--- config.mk ---
export PLATFORM = ihp-sg13g2
export DESIGN_NAME = multiprecision_add_ctrl
export DESIGN_NICKNAME = d
export VERILOG_FILES = /design/src/rtl/multiprecision_add_ctrl.sv
export SDC_FILE = /design/constraint.sdc
export NUM_CORES = 1
export LEC_CHECK = 0
export BUFFER_PORTS_ARGS = -buffer_cell sg13g2_buf_4
export CORE_AREA = 18 18 81 84
export CTS_BUF_LIST = sg13g2_buf_16
export DETAILED_ROUTE_END_ITERATION = 10
export DIE_AREA = 0 0 99 102
export PLACE_DENSITY = 0.69
export SLEW_MARGIN = 0
export SYNTH_ARGS = -nofsm -noshare
export SYNTH_HDL_FRONTEND = slang
export SYNTH_SLANG_ARGS = --single-unit
--- constraint.sdc ---
create_clock -name clk -period 1.06 [get_ports clk]
set_clock_uncertainty 0.15 [all_clocks]
set_input_delay 0.053 -clock clk [delete_from_list [all_inputs] [get_ports clk]]
set_output_delay 0.053 -clock clk [all_outputs]
set_load 0.02 [all_outputs]
--- src/rtl/multiprecision_add_ctrl.sv ---
// ---------------------------------------------------------------------------
// multiprecision_add_ctrl
//
// Byte-serial multi-precision adder controller wrapped around an external
// combinational 8-bit full adder. Operand byte pairs arrive least-significant
// byte first, one per accepted beat. The adder carry-out of each byte is
// chained into the next byte's carry-in. Every sum byte is captured in a
// single-entry output stage with valid/ready handshaking. The most-significant
// byte of an operation also carries the final carry and the signed overflow.
//
// Ports
//   clk, rst_n            clock (rising edge), asynchronous active-low reset
//   in_valid / in_ready   input byte-pair handshake
//   in_a, in_b            operand bytes
//   in_cin                operation carry-in, used only on byte 0
//   flush                 synchronous abort of the partially accepted operation
//   add_a, add_b, add_cin drive the external adder (combinational)
//   add_sum, add_cout     external adder result (same cycle)
//   out_valid / out_ready result byte handshake
//   out_sum, out_last     result byte and most-significant-byte marker
//   out_cout, out_ovf     final carry / signed overflow, valid with out_last
//   busy                  an operation is partially accepted
// ---------------------------------------------------------------------------
module multiprecision_add_ctrl #(
    parameter int NBYTES = 4
) (
    input  logic       clk,
    input  logic       rst_n,
    input  logic       in_valid,
    output logic       in_ready,
    input  logic [7:0] in_a,
    input  logic [7:0] in_b,
    input  logic       in_cin,
    input  logic       flush,
    output logic [7:0] add_a,
    output logic [7:0] add_b,
    output logic       add_cin,
    input  logic [7:0] add_sum,
    input  logic       add_cout,
    output logic       out_valid,
    input  logic       out_ready,
    output logic [7:0] out_sum,
    output logic       out_last,
    output logic       out_cout,
    output logic       out_ovf,
    output logic       busy
);

    localparam int               CNT_W    = (NBYTES > 1) ? $clog2(NBYTES) : 1;
    localparam logic [CNT_W-1:0] LAST_CNT = CNT_W'(NBYTES - 1);

    logic [CNT_W-1:0]   cnt;
    logic               carry_q;
    logic               accept;
    logic               is_last;

    logic               vld_p1;
    logic signed [7:0]  sum_p1;
    logic               last_p1;
    logic               cout_p1;
    logic               ovf_p1;

    // Two's-complement overflow: operands agree in sign, result does not.
    function automatic logic signed_ovf(input logic signed [7:0] a,
                                        input logic signed [7:0] b,
                                        input logic signed [7:0] s);
        return ((a < 0) == (b < 0)) && ((s < 0) != (a < 0));
    endfunction

    // Single output slot: a new byte may enter when the slot is empty or
    // is being drained on this same edge.
    assign in_ready = !vld_p1 || out_ready;
    assign accept   = in_valid && in_ready && !flush;
    assign is_last  = (cnt == LAST_CNT);
    assign busy     = (cnt != '0);

    // Adder path is purely combinational; byte 0 takes the operation carry-in.
    assign add_a    = in_a;
    assign add_b    = in_b;
    assign add_cin  = (cnt == '0) ? in_cin : carry_q;

    // Stage 0 -> 1: byte position and carry chain
    always_ff @(posedge clk or negedge rst_n) begin
        if (!rst_n) begin
            cnt     <= '0;
            carry_q <= 1'b0;
        end else if (flush) begin
            cnt     <= '0;
            carry_q <= 1'b0;
        end else if (accept) begin
            carry_q <= add_cout;
            cnt     <= is_last ? '0 : cnt + CNT_W'(1);
        end
    end

    // Stage 1: output register; held while the consumer stalls
    always_ff @(posedge clk or negedge rst_n) begin
        if (!rst_n) begin
            vld_p1  <= 1'b0;
            sum_p1  <= '0;
            last_p1 <= 1'b0;
            cout_p1 <= 1'b0;
            ovf_p1  <= 1'b0;
        end else if (accept) begin
            vld_p1  <= 1'b1;
            sum_p1  <= add_sum;
            last_p1 <= is_last;
            cout_p1 <= is_last && add_cout;
            ovf_p1  <= is_last && signed_ovf(in_a, in_b, add_sum);
        end else if (out_ready) begin
            vld_p1  <= 1'b0;
        end
    end

    assign out_valid = vld_p1;
    assign out_sum   = sum_p1;
    assign out_last  = last_p1;
    assign out_cout  = cout_p1;
    assign out_ovf   = ovf_p1;

endmodule

--- ihp-sg13g2_excerpts/config.mk ---
# Excerpt of ihp-sg13g2/config.mk
# A value set with ?= is a default, which the design's own settings replace.
export DONT_USE_CELLS += \
sg13g2_lgcp_1 \
sg13g2_sighold \
sg13g2_slgcp_1 \
sg13g2_dfrbp_2
export CORE_MARGIN ?= 17.5
export PLACE_DENSITY ?= 0.65
export MIN_ROUTING_LAYER    ?= Metal2
export MAX_ROUTING_LAYER    ?= Metal5
--- ihp-sg13g2_excerpts/tech.lef ---
# Excerpt of ihp-sg13g2/lef/sg13g2_tech.lef
LAYER Metal2
  TYPE ROUTING ;
  DIRECTION VERTICAL ;
  PITCH 0.48 ;
  WIDTH 0.20 ;
END Metal2
LAYER Metal3
  TYPE ROUTING ;
  DIRECTION HORIZONTAL ;
  PITCH 0.42 ;
  WIDTH 0.20 ;
END Metal3
LAYER Metal4
  TYPE ROUTING ;
  DIRECTION VERTICAL ;
  PITCH 0.48 ;
  WIDTH 0.20 ;
END Metal4
LAYER Metal5
  TYPE ROUTING ;
  DIRECTION HORIZONTAL ;
  PITCH 0.42 ;
  WIDTH 0.20 ;
END Metal5
# Excerpt of ihp-sg13g2/lef/sg13g2_stdcell.lef
SITE CoreSite
  CLASS CORE ;
  SIZE 0.48 BY 3.78 ;
END CoreSite
--- ihp-sg13g2_excerpts/setRC.tcl ---
# Excerpt of ihp-sg13g2/setRC.tcl
# kohm/um and pF/um, for estimates until the routed wires are extracted.
set_layer_rc -layer Metal2 -resistance 2.53519E-03 -capacitance 1.69121E-04
set_layer_rc -layer Metal3 -resistance 1.54329E-03 -capacitance 1.82832E-04
set_layer_rc -layer Metal4 -resistance 6.31424E-04 -capacitance 1.66454E-04
set_layer_rc -layer Metal5 -resistance 6.84051E-04 -capacitance 8.57431E-05
set_wire_rc -signal -resistance 2.07259E-03 -capacitance 1.73072E-04
set_wire_rc -clock -resistance 2.48603E-03 -capacitance 1.44812E-04
--- ihp-sg13g2_excerpts/cells.lib ---
/* An excerpt, not the whole library; the values are those that the flow read. Cells: for some kinds
   of gate, the type with the most instances after synthesis of run 1. It also covers part of the
   worst setup path after layout of run 1. Delay tables are given for some arcs of that path, cut to
   the rows and columns near its slews and loads. Of an arc's conditions, only those that set its
   delay on the path are kept. The other tables are samples, cut to their first index points. Other
   cells, attributes and tables are omitted. */
/* ihp-sg13g2/lib/sg13g2_stdcell_typ_1p20V_25C.lib */
library (sg13g2_stdcell_typ_1p20V_25C) {
  delay_model : table_lookup;
  capacitive_load_unit (1,pf);
  leakage_power_unit : "1pW";
  time_unit : "1ns";
  voltage_unit : "1V";
  nom_temperature : 25;
  nom_voltage : 1.2;
  operating_conditions (sg13g2_stdcell_typ_1p20V_25C) {
    process : 1;
    temperature : 25;
    voltage : 1.2;
  }
  power_lut_template (POWER_7x7ds1) {
    variable_1 : input_transition_time;
    variable_2 : total_output_net_capacitance;
  }
  lu_table_template (TIMING_DELAY_7x7ds1) {
    variable_1 : input_net_transition;
    variable_2 : total_output_net_capacitance;
  }
  power_lut_template (passive_POWER_7x1ds1) {
    variable_1 : input_transition_time;
  }
  cell (sg13g2_buf_1) {
    area : 7.2576;
    cell_leakage_power : 110.317;
    pin (X) {
      direction : "output";
      function : "A";
    }
    pin (A) {
      direction : "input";
      capacitance : 0.00226339;
    }
  }
  cell (sg13g2_buf_4) {
    area : 14.5152;
    pin (X) {
      direction : "output";
      function : "A";
      timing () {
        related_pin : "A";
        timing_sense : positive_unate;
        timing_type : combinational;
        cell_rise (TIMING_DELAY_7x7ds1) {
          index_1 ("0.0186, 0.0966");
          index_2 ("0.001, 0.0936, 0.156");
          values ( \
            "0.0708627, 0.146472, 0.190494", \
            "0.112562, 0.189354, 0.233147" \
          );
        }
      }
    }
    pin (A) {
      direction : "input";
      capacitance : 0.00370215;
    }
  }
  cell (sg13g2_dfrbpq_1) {
    area : 48.9888;
    cell_leakage_power : 510.516;
    pin (Q) {
      direction : "output";
      function : "IQ";
      timing () {
        related_pin : "CLK";
        timing_sense : non_unate;
        timing_type : rising_edge;
        cell_fall (TIMING_DELAY_7x7ds1) {
          index_1 ("0.0186, 0.0966");
          index_2 ("0.001, 0.0234");
          values ( \
            "0.154285, 0.209118", \
            "0.191894, 0.246853" \
          );
        }
      }
    }
    pin (CLK) {
      direction : "input";
      capacitance : 0.00276968;
      internal_power () {
        rise_power (passive_POWER_7x1ds1) {
          index_1 ("0.0186, 0.0966");
          values ( \
            "0.0110468, 0.0106605" \
          );
        }
      }
    }
    pin (D) {
      direction : "input";
      capacitance : 0.00141962;
    }
    pin (RESET_B) {
      direction : "input";
      capacitance : 0.00508666;
    }
    ff (IQ,IQN) {
      clear : "RESET_B'";
      clocked_on : "CLK";
      next_state : "D";
    }
  }
  cell (sg13g2_mux2_1) {
    area : 18.144;
    cell_leakage_power : 246.339;
    pin (X) {
      direction : "output";
      function : "(!S*A0)+(S*A1)";
      timing () {
        related_pin : "S";
        timing_sense : negative_unate;
        timing_type : combinational;
        when : "(A0 * !A1)";
        cell_fall (TIMING_DELAY_7x7ds1) {
          index_1 ("0.0186, 0.0966");
          index_2 ("0.001, 0.0234, 0.039");
          values ( \
            "0.138607, 0.204684, 0.240811", \
            "0.171992, 0.237997, 0.274246" \
          );
        }
      }
      internal_power () {
        related_pin : "S";
        rise_power (POWER_7x7ds1) {
          index_1 ("0.0186, 0.0966, 0.174");
          index_2 ("0.001, 0.0234, 0.039");
          values ( \
            "0.00907677, 0.00945737, 0.00948487", \
            "0.00898543, 0.00934673, 0.00940513", \
            "0.00895423, 0.00924473, 0.00930633" \
          );
        }
      }
    }
    pin (A0) {
      direction : "input";
      capacitance : 0.00278055;
    }
    pin (A1) {
      direction : "input";
      capacitance : 0.00288461;
    }
    pin (S) {
      direction : "input";
      capacitance : 0.00505031;
    }
  }
  cell (sg13g2_nor2_2) {
    area : 10.8864;
    pin (Y) {
      direction : "output";
      function : "!(A+B)";
      timing () {
        related_pin : "A";
        timing_sense : negative_unate;
        timing_type : combinational;
        cell_rise (TIMING_DELAY_7x7ds1) {
          index_1 ("0.0186, 0.0966");
          index_2 ("0.001, 0.0234");
          values ( \
            "0.0393946, 0.106203", \
            "0.0627281, 0.136898" \
          );
        }
      }
    }
    pin (A) {
      direction : "input";
      capacitance : 0.00580332;
    }
    pin (B) {
      direction : "input";
      capacitance : 0.00560432;
    }
  }
  cell (sg13g2_o21ai_1) {
    area : 9.072;
    cell_leakage_power : 126.64;
    pin (Y) {
      direction : "output";
      function : "!((A1+A2)*B1)";
    }
    pin (A1) {
      direction : "input";
      capacitance : 0.00337155;
    }
    pin (A2) {
      direction : "input";
      capacitance : 0.0033406;
    }
    pin (B1) {
      direction : "input";
      capacitance : 0.00320963;
    }
  }
}
## Yosys cells after proc, flatten, opt, wreduce, memory -nomap -nowiden

Index checks and enable logic that the tools add are counted.

| word-level totals | value |
|---|---|
| logic and storage cells | 34 |
| register bits | 15 |
| output and inout port bits | 31 |
| bits of input ports | 31 |

| operators by class | value |
|---|---|
| $lt $le $gt $ge | 3 |
| reductions and logical operators | 12 |
| mux-type cells | 8 |
| equality and inequality tests | 3 |
| add/sub/neg operators | 1 |

Operator list:

| kind | count |
|---|---|
| $lt A8 B1 Y1 const B | 3 |
| $mux W2 | 3 |
| $reduce_bool A2 Y1 | 3 |
| $logic_and A1 B1 Y1 | 5 |
| $mux W1 | 5 |
| $add A2 B1 Y2 const B | 1 |
| $eq A2 B2 Y1 const B | 1 |
| $logic_not A1 Y1 | 2 |
| $logic_not A2 Y1 | 1 |
| $eq A1 B1 Y1 | 1 |
| $logic_or A1 B1 Y1 | 1 |
| $ne A1 B1 Y1 | 1 |

## Depth between registers and ports, before layout

Gate-level depths: netlist of run 1.

| depth | value |
|---|---|
| depth after elaboration | 6 |
| depth in mapped cells | 4 |
| mapped depth without buffers | 4 |

## Least setup slack after synthesis of run 1

OpenSTA, ideal clock, no wires.

| timing | value |
|---|---|
| kind | register -> register |
| start | reg vld_p1 (netlist: out_valid) |
| end | reg cnt[1] |
| required time | 0.788 ns |
| cell stages (with the launch flop) | 5 |
| clock period less this slack | 0.981 ns |
| data arrival time | 0.709 ns |
| buffers on the path | 0 |
| library setup time | 0.122 ns |
| setup slack | 0.079 ns |
| cells stage by stage | dfrbpq_1 > nor2b_2 > inv_2 > nand3_1 > mux2_1 |

| between the ends | value |
|---|---|
| longest elaborated chain between the ends | 5 |

RTL lines:

| item | line | text |
|---|---|---|
| from (decl) | 57 | `logic vld_p1;` |
| from (signal assigned) | 99 | `vld_p1 <= 1'b0;` |
| from (signal assigned) | 105 | `vld_p1 <= 1'b1;` |
| from (signal assigned) | 111 | `vld_p1 <= 1'b0;` |
| $logic_not A1 Y1 | 72 | `assign in_ready = !vld_p1 \|\| out_ready;` |
| $logic_or A1 B1 Y1 | 72 |  |
| via in_ready | 30 | `output logic in_ready,` |
| $logic_and A1 B1 Y1 (2 in a row) | 73 | `assign accept = in_valid && in_ready && !flush;` |
| $reduce_bool A2 Y1 (no line) | - |  |
| to (signal assigned) | 92 | `cnt <= is_last ? '0 : cnt + CNT_W'(1);` |
| to (decl) | 52 | `logic [CNT_W-1:0] cnt;` |

The timed path passes the listed nets, and every way through them passes these cells.
A chain may end at the register's enable or synchronous reset.

## Worst setup path in the final report of run 1

| timing | value |
|---|---|
| start | reg vld_p1 (netlist: out_valid) |
| end | reg sum_p1[1] (netlist: out_sum[1]) |

| between the ends | value |
|---|---|
| longest elaborated chain between the ends | 4 |

RTL lines:

| item | line | text |
|---|---|---|
| $logic_not A1 Y1 | 72 |  |
| $logic_or A1 B1 Y1 | 72 |  |
| $logic_and A1 B1 Y1 (2 in a row) | 73 |  |
| to (signal assigned) | 106 | `sum_p1 <= add_sum;` |
| to (decl) | 58 | `logic signed [7:0] sum_p1;` |

Every way passes these cells.

## Cells and area after synthesis of run 1, for the excerpt's cell types

Cells by type:

| cell type | count | area (sq um) |
|---|---|---|
| buf_1 | 16 | 116.1 |
| dfrbpq_1 | 15 | 734.8 |
| mux2_1 | 11 | 199.6 |
| o21ai_1 | 5 | 45.4 |
| nor2_2 | 1 | 10.9 |
| other types (14) | 22 | 210.4 |
| total | 70 | 1,317.2 |

## Slew, load and delay along the final worst setup path of run 1

Loads are pin plus wire capacitance. Wire resistance can move a delay away from a plain table lookup.

| start of the path | value |
|---|---|
| kind | register -> register |
| launch clock arrival | 0.1302 ns |

Arc by arc:

| cell type | timing arc | edges | input wire delay (ns) | input slew (ns) | fanout | load capacitance (pF) | arc delay (ns) | arrival at the output (ns) |
|---|---|---|---|---|---|---|---|---|
| dfrbpq_1 | CLK to Q | rise to fall | 0.0000 | 0.0202 | 2 | 0.0082 | 0.1728 | 0.3029 |
| nor2b_2 | B_N to Y | fall to fall | 0.0001 | 0.0342 | 5 | 0.0261 | 0.1101 | 0.4131 |
| nor2_2 | A to Y | fall to rise | 0.0003 | 0.0561 | 3 | 0.0172 | 0.1014 | 0.5148 |
| buf_4 | A to X | rise to rise | 0.0002 | 0.0922 | 8 | 0.0525 | 0.1526 | 0.6675 |
| mux2_1 | S to X | rise to fall | 0.0004 | 0.0682 | 1 | 0.0036 | 0.1676 | 0.8356 |

| at the end point | value |
|---|---|
| data arrival time | 0.8356 ns |
| required time | 0.9211 ns |
| setup slack | 0.0855 ns |

==> qor.txt, run 1 <==
Setup TNS - 0 ps
Clock Tree Buf Depth - 2
Leak - 133 nW
Clock Latency Late Sink - 130 ps
Clk slew on worst S/H paths - 20 ps
Via count - 601
Die X - 99 um
Syn_nets - 101
IO Pins - 62
# rows - 17
CTS H-tree lvls - 2
Peak fanout along the critical path - 8
Critical path arrival - 840 ps
Antenna fix cells - 0
Max_slew headroom - 95.0%
YS warnings - 1
Synth top area cells - dfrbpq_1, mux2_1, buf_1
Post-synth top area share - 55.8%
Largest net degree at the start of global routing - 9
Dpl hpwl - 2.18 mm
CP Cell Sequence - nor2b_2 -> nor2_2 -> buf_4 -> mux2_1
Tmin final - 975 ps
Cell Area, Synth - 1320 um2
Min setup slack post-route - 85.5 ps
DRC - 0
Crit-path leading delay family - simple AND/OR/NAND/NOR gates
Final setup fails - 0
CTS Buf Count - 5
Post-CTS resize count - 0
Status - complete, no violations
Class of the worst hold path - in -> reg
Layout area overhead - 78.0%
PD cells - 895 nW/um2
Initial antenna violation count - 0
CP peak stage delay - 170 ps
Hold buffer count at cts - 26
Post-route cell area - 2340 um2
Routed wire length - 3.29 mm
FF+latch count, synth - 15
GRT Resource Usage Total - 4.88%
Syn Area/Cell - 18.8 um2
Clock root buffer - buf_16
Die ar. - 10,100 um2
WHS - 15.0 ps
Distinct cell type count after synthesis - 19
Core Util, Final - 58.5%
Required @ worst endpoint - 920 ps
Clock sinks - 15
Slew @ Worst Pin - 126 ps
Tapcells inserted - 0
Crit start category - flop
CTS tree - built
Initial Utilization - 32.9%
Drt initial violations - 29
WP buf/inv - 1
Setup bufs post-CTS - 0
Die Y-Extent - 102 um
Post-synthesis sequential area ratio - 55.8%
Final hold vios - 0
Vias in the first global route - 732
Remaining global-route overflow - 0
DP Worst Slack - 92.5 ps
Port bufs - 33
Routability congestion estimate - 0.490
Fraction of layout cells with a size suffix above 1 - 35.5%
Max-fanout violation count - 0
Fmax achieved - 1030 MHz
DP Area - 1690 um2
Nets@finish - 153
Worst setup path category - reg -> reg
Area leader, netlist - dfrbpq_1
Core Region - 4010 um2
First-pass GRT wire length - 5.13 mm
Antenna viol nets, final - 0
Vias/cell - 4.97
Wirelength per Cell - 27.2 um
Final Max Tran Viols - 0
RSZ-0062 raised after global routing - no
Drt first pass iters - 3
Peak supply drop - 2.14 mV
CP max-delay cell - dfrbpq_1
Critical path capture point type - flop
Max-Cap Viols - 0
Synthesized instance count - 70
Final Cycle Share - 91.9%
## tightest hold or removal path, delay by kind of cell
family | cells | cell delay, ps
buf+inv | 1 | 70
mux | 1 | 100
simple gates | 1 | 30
## power by group
group | internal [W] | total (W) | switching (W)
combinational | 0.000199 | 0.000330 | 0.000131
sequential | 0.000845 | 0.000870 | 0.0000253
clock | 0.000687 | 0.000899 | 0.000211
total | 0.00173 | 0.00210 | 0.000367
## layout make-up
| class | count | area, um2 |
|---|---|---|
| Sequential cell | 15 | 735 |
| Clock inverter | 1 | 5.44 |
| Multi-Input combinational cell | 34 | 419 |
| Fill cell | 199 | 1670 |
| Clock buffer | 5 | 227 |
| Timing Repair Buffer | 62 | 934 |
| Inverter | 4 | 23.6 |
## cells in the final DEF, fill, tap and decap left out, drive strengths merged
master        n
a22oi         1
nand3         2
o21ai         5
buf          41
nand2         1
a21oi         2
mux2         11
dlygate4sd3  26
nor2b         4
nand3b        2
dfrbpq       15
or2           1
and2          2
inv           5
nand2b        1
nor2          2
## state kept, by name (all words and copies together) (netlist names)
register / flops
out_last: 1
out_sum: 8
out_ovf: 1
cnt: 2
carry_q: 1
out_cout: 1
out_valid: 1
## worst paths after layout
| path | from | end | slack, ps | cells past startpoint |
|---|---|---|---|---|
| worst max-delay path | out_valid$_DFFE_PN0P_ | out_sum[1]$_DFFE_PN0P_ | 90 | 4 |
| worst min-delay path | flush | cnt[1]$_DFFE_PN0P_ | 20 | 3 |
| worst max register to register | out_valid$_DFFE_PN0P_ | out_sum[1]$_DFFE_PN0P_ | 90 | 4 |
| worst min register to register | out_last$_DFFE_PN0P_ | out_last$_DFFE_PN0P_ | 150 | 2 |
| max in group asynchronous | rst_n | out_last$_DFFE_PN0P_ | 200 | 3 |
| min in group asynchronous | rst_n | out_sum[0]$_DFFE_PN0P_ | 360 | 2 |
## per-layer routing
layer   routed length, um  GRT usage (%)  vias up
Metal5                  0              0        -
Metal4                  0              0        0
Metal3               1660           8.40        0
Metal2               1630           11.4      265
Metal1                  -              -      336
## Yosys cell counts
master	count
or2_1	1
dfrbpq_1	15
mux2_1	11
o21ai_1	5
a22oi_1	1
nand3b_1	2
inv_1	3
buf_1	16
nor2_2	1
nor2_1	1
nor2b_1	3
nand2_1	1
and2_1	2
nand3_1	2
buf_8	1
a21oi_1	2
inv_2	1
nand2b_1	1
nor2b_2	1
## through the flow
| stage | instances | total power (W) |
|---|---|---|
| after floorplan | 70 | 0.00101 |
| after global placement | 89 | 0.00112 |
| after detailed placement | 89 | 0.00113 |
| after CTS | 121 | 0.00211 |
| after global routing | 121 | 0.00217 |
| final | 121 | 0.00210 |
## kinds of logic after synthesis
family / share of synthesized area (%)
AND/OR/NAND/NOR: 11.0
multiplexers: 15.2
flip-flops: 55.8
buffers and inverters: 12.4
AO/OA/AOI/OAI: 5.64
(Power assumes the default switching activity.)
==> run 2: changes to the inputs <==
CTS_BUF_LIST = sg13g2_buf_8   (was sg13g2_buf_16)
==> run 2 against run 1 <==
Effect of this change: sequential power is essentially flat; design area shrank 4.6%; count of clock-buffer cells in the layout is the same.
==> qor.txt, run 2 (same netlist as run 1, synthesis figures left out) <==
Die X - 99 um
Metal3 wire length - 1.68 mm
Leak - 136 nW
Most frequent cells in the layout - buf_4, dlygate4sd3_1, dfrbpq_1
Peak fanout along the critical path - 8
Metal2 WL - 1.66 mm
IO Pins - 62
Clock Latency Late Sink - 140 ps
Drt initial violations - 47
Critical path arrival - 850 ps
Drt first pass iters - 3
WHS Endpoint - cnt[1]$_DFFE_PN0P_
Min-delay src - flush
Core Region - 4010 um2
Fraction of layout cells with a size suffix above 1 - 35.5%
Largest net degree at the start of global routing - 9
Vias/cell - 4.98
FF/Latch Area - 735 um2
Antenna viol nets, final - 0
Fillcell total - 210
Most common cell after layout, fill and taps aside - buf_4
Worst setup path category - reg -> reg
Post-route cell area - 2240 um2
DP Worst Slack - 92.5 ps
Dpl hpwl - 2.18 mm
Die ar. - 10,100 um2
Max_slew headroom - 95.0%
Max FFs per register - 8
RSZ-0062 raised after global routing - no
Reg2Reg Depth - 4
Initial antenna violation count - 0
DP Area - 1690 um2
Remaining global-route overflow - 0
WHS - 6.49 ps
Status - complete, no violations
Max-Cap Viols - 0
Final hold vios - 0
Fmax achieved - 1020 MHz
Worst hold path depth - 3
Routability congestion estimate - 0.490
Area occupied by multi-input gates - 419 um2
Clock sinks - 15
Crit start category - flop
Hold buffer count at cts - 26
Initial Utilization - 32.9%
Critical path capture point type - flop
PD cells - 766 nW/um2
Min setup slack post-route - 80.1 ps
Peak supply drop - 1.91 mV
Final Max Tran Viols - 0
R2R Path End - out_sum[1]$_DFFE_PN0P_
Antenna fix cells - 0
Final setup fails - 0
Setup TNS - 0 ps
Class of the worst hold path - in -> reg
Reg-to-Reg Start - out_valid$_DFFE_PN0P_
Wirelength per Cell - 27.6 um
Routed wire length - 3.34 mm
Slew @ Worst Pin - 126 ps
Tapcells inserted - 0
# rows - 17
Max-fanout violation count - 0
Metal4 Wirelength - 1 um
Tmin final - 980 ps
Uppermost layer routed - Metal4
Vias in the first global route - 726
Required @ worst endpoint - 930 ps
Layout area overhead - 69.7%
CTS H-tree lvls - 2
Setup bufs post-CTS - 0
Final Cycle Share - 92.4%
Die Y-Extent - 102 um
Clock root buffer - buf_8
CTS tree - built
GRT Resource Usage Total - 4.87%
DRC - 0
Via count - 603
Nets@finish - 153
Clock Tree Buf Depth - 2
Clk slew on worst S/H paths - 20 ps
Post-CTS resize count - 0
CTS Buf Count - 5
First-pass GRT wire length - 5.11 mm
Port bufs - 33
R2r setup slk - 80 ps
==> run 2: changes by cell type in the layout (fill, tap and decap cells not counted) <==
cell	previous run	this run
buf_16	5	0
buf_8	0	5
==> run 2: report_power, final <==
part           switching [W]  internal, W  total [W]
Clock               0.000164     0.000349   0.000513
Combinational       0.000131     0.000199   0.000330
Sequential         0.0000250     0.000844   0.000869
==> run 2: worst max-delay path by stage <==
stage | to | cells after the start | start
6_report | out_sum[1]$_DFFE_PN0P_ | 4 | out_valid$_DFFE_PN0P_
5_1_grt | out_sum[1]$_DFFE_PN0P_ | 4 | out_valid$_DFFE_PN0P_
4_1_cts | out_sum[1]$_DFFE_PN0P_ | 4 | out_valid$_DFFE_PN0P_
3_5_place_dp | out_sum[1]$_DFFE_PN0P_ | 4 | out_valid$_DFFE_PN0P_
3_3_place_gp | out_sum[3]$_DFFE_PN0P_ | 4 | out_valid$_DFFE_PN0P_
2_1_floorplan | cnt[1]$_DFFE_PN0P_ | 4 | out_valid$_DFFE_PN0P_
==> run 2: stage by stage <==
step                total power [W]  util [%]  instances
floorplan                   0.00101         -         70
finish                      0.00171      55.7        121
global route                0.00177      55.7        121
detailed placement          0.00113      42.1         89
global placement            0.00112      42.1         89
CTS                         0.00172      55.7        121
==> run 2: critical path, cell delays in order, from the launching register on <==
cell and delay (ps):
dfrbpq_1 170, nor2b_2 110, nor2_2 100, buf_4 150, mux2_1 170
==> run 2: layout make-up <==
| type | count | share of cell area, % |
|---|---|---|
| clock inverter | 1 | 0.244 |
| timing repair buffer | 62 | 41.8 |
| multi-input combinational | 34 | 18.7 |
| inverter | 4 | 1.06 |
| clock buffer | 5 | 5.28 |
| sequential | 15 | 32.9 |
==> run 2: routing by layer <==
| metal | vias to the layer above | global-route usage [%] |
|---|---|---|
| Metal5 | - | 0 |
| Metal4 | 0 | 0 |
| Metal3 | 2 | 8.47 |
| Metal2 | 266 | 11.2 |
| Metal1 | 335 | - |
==> run 3: changes to the inputs <==
==> constraint.sdc (replaced) <==
create_clock -name clk -period 1 [get_ports clk]
set_clock_uncertainty 0.15 [all_clocks]
set_input_delay 0.15 -clock clk [delete_from_list [all_inputs] [get_ports clk]]
set_output_delay 0.15 -clock clk [all_outputs]
set_load 0.02 [all_outputs]
==> run 3 against run 2 <==
Effect of this change: sequential share of layout area increased by 5.4 points; die area is the same; power increased by 2.5%; critical endpoint is now add_cin; highest routed layer unchanged; sequential power up 5.8%; cell count down 15%; worst hold slack better by 38 ps.
==> qor.txt, run 3 (same netlist as run 1, synthesis figures left out) <==
Die X - 99 um
Die Y-Extent - 102 um
Metal3 wire length - 1.23 mm
Clock root buffer - buf_8
Port bufs - 33
Dpl cells - 90
Global routing usage on Metal3 - 6.32%
Final Cycle Share - 95.7%
RSZ-0062 raised after global routing - no
Layout area overhead - 46.4%
Max-fanout violation count - 0
Remaining global-route overflow - 0
Core Region - 4010 um2
Tmin final - 957 ps
DP Area - 1720 um2
Critical path capture point type - output port
Peak supply drop - 4.89 mV
Class of the worst hold path - in -> reg
Final hold vios - 0
Final Max Tran Viols - 0
CTS tree - built
Max-Cap Viols - 0
Required @ worst endpoint - 700 ps
Crit start category - flop
CP startpoint - cnt[0]$_DFFE_PN0P_
Fillcell total - 240
Antenna fix cells - 0
Area occupied by multi-input gates - 419 um2
Via count - 524
Max FFs per register - 8
Routed wire length - 2.77 mm
Post-route cell area - 1930 um2
Routability congestion estimate - 0.489
Largest net degree at the start of global routing - 9
Reg-to-Reg Start - out_valid$_DFFE_PN0P_
Total power - 0.00175 W
Clock Tree Buf Depth - 2
Peak fanout along the critical path - 2
GRT Resource Usage Total - 4.17%
GRT busiest layer - Metal2
Clk slew on worst S/H paths - 20 ps
Max_slew headroom - 95.1%
Leak - 146 nW
Vias/cell - 5.09
Antenna viol nets, final - 0
Final setup fails - 0
Initial Utilization - 32.9%
Critical path arrival - 660 ps
Metal2 usage in global routing - 10.7%
Metal2 WL - 1.53 mm
Setup TNS - 0 ps
Clock Latency Late Sink - 140 ps
Vias in the first global route - 586
Min-delay src - add_cout
Tapcells inserted - 0
Fmax achieved - 1040 MHz
# rows - 17
CTS Buf Count - 5
First-pass GRT wire length - 4.33 mm
Most frequent cells in the layout - buf_4, dfrbpq_1, mux2_1
CTS H-tree lvls - 2
DRC - 0
Nets@finish - 135
WHS - 44.4 ps
Initial antenna violation count - 0
Dpl hpwl - 2.28 mm
Non-Filler Instances - 103
Wirelength per Cell - 26.9 um
Most common cell after layout, fill and taps aside - buf_4
Clock sinks - 15
Die ar. - 10,100 um2
IO Pins - 62
Slew @ Worst Pin - 124 ps
Drt first pass iters - 3
Status - complete, no violations
Fraction of layout cells with a size suffix above 1 - 44.7%
FF/Latch Area - 738 um2
Metal4 Wirelength - 5 um
Drt initial violations - 51
Metal4 usage - 0.0940%
PD cells - 910 nW/um2
Worst setup path category - reg -> out
## run 3: changes by cell type in the layout (fill, tap and decap cells not counted)
cell / change
buf_1: +5
buf_4: -2
buf_8: +3
dfrbpq_1: -2
dfrbpq_2: +2
dlygate4sd3_1: -24
inv_2: -1
inv_4: +1
## run 3: layer usage
layer / vias up / part of all wire (%)
Metal1: 300 / -
Metal5: - / 0
Metal3: 4 / 45
Metal2: 220 / 55
Metal4: 0 / 0.18
## run 3: per-stage QoR
step | worst slack (ps) | utilization (%)
global placement | 49.1 | 42.9
finish | 42.5 | 48.1
floorplan | 19.4 | -
global route | 3.22 | 48.1
CTS | 3.27 | 47.1
detailed placement | 34.7 | 42.9
## run 3: worst paths after layout
kind / end / cells past startpoint / slack (ps)
worst max-delay path: add_cin / 3 / 40
max in group asynchronous: carry_q$_DFFE_PN0P_ / 2 / 420
worst min register to register: out_ovf$_DFFE_PN0P_ / 2 / 160
worst max register to register: out_sum[1]$_DFFE_PN0P_ / 4 / 70
min in group asynchronous: out_sum[2]$_DFFE_PN0P_ / 1 / 80
worst min-delay path: carry_q$_DFFE_PN0P_ / 3 / 40
## run 3: cell type report
cell class	count	area share, %
clock buffers	5	6.11
clock inverters	1	0.282
inverters	4	1.41
multi-input cells	34	21.7
flip-flops and latches	15	38.3
repair buffers	44	32.2
## run 3: what timing repair did
action | in CTS | in global routing
gates resized for setup | 2 | 2
hold endpoints to repair | 1 | 0
setup buffers | 1 | 4
setup endpoints to repair | 1 | 5
cloned | 0 | 0
pin swaps | 1 | 1
hold buffers | 2 | 0
## run 3: power by group
group          switching [W]  internal [W]  total [W]
clock network       0.000173      0.000370   0.000543
registers          0.0000232      0.000896   0.000919
logic               0.000117      0.000175   0.000292
total               0.000313       0.00144    0.00175
## run 3: worst max-delay path, stage by stage, from the launching register on
cell and delay [ps]:
dfrbpq_2 180, or2_1 110, mux2_1 150, buf_8 80
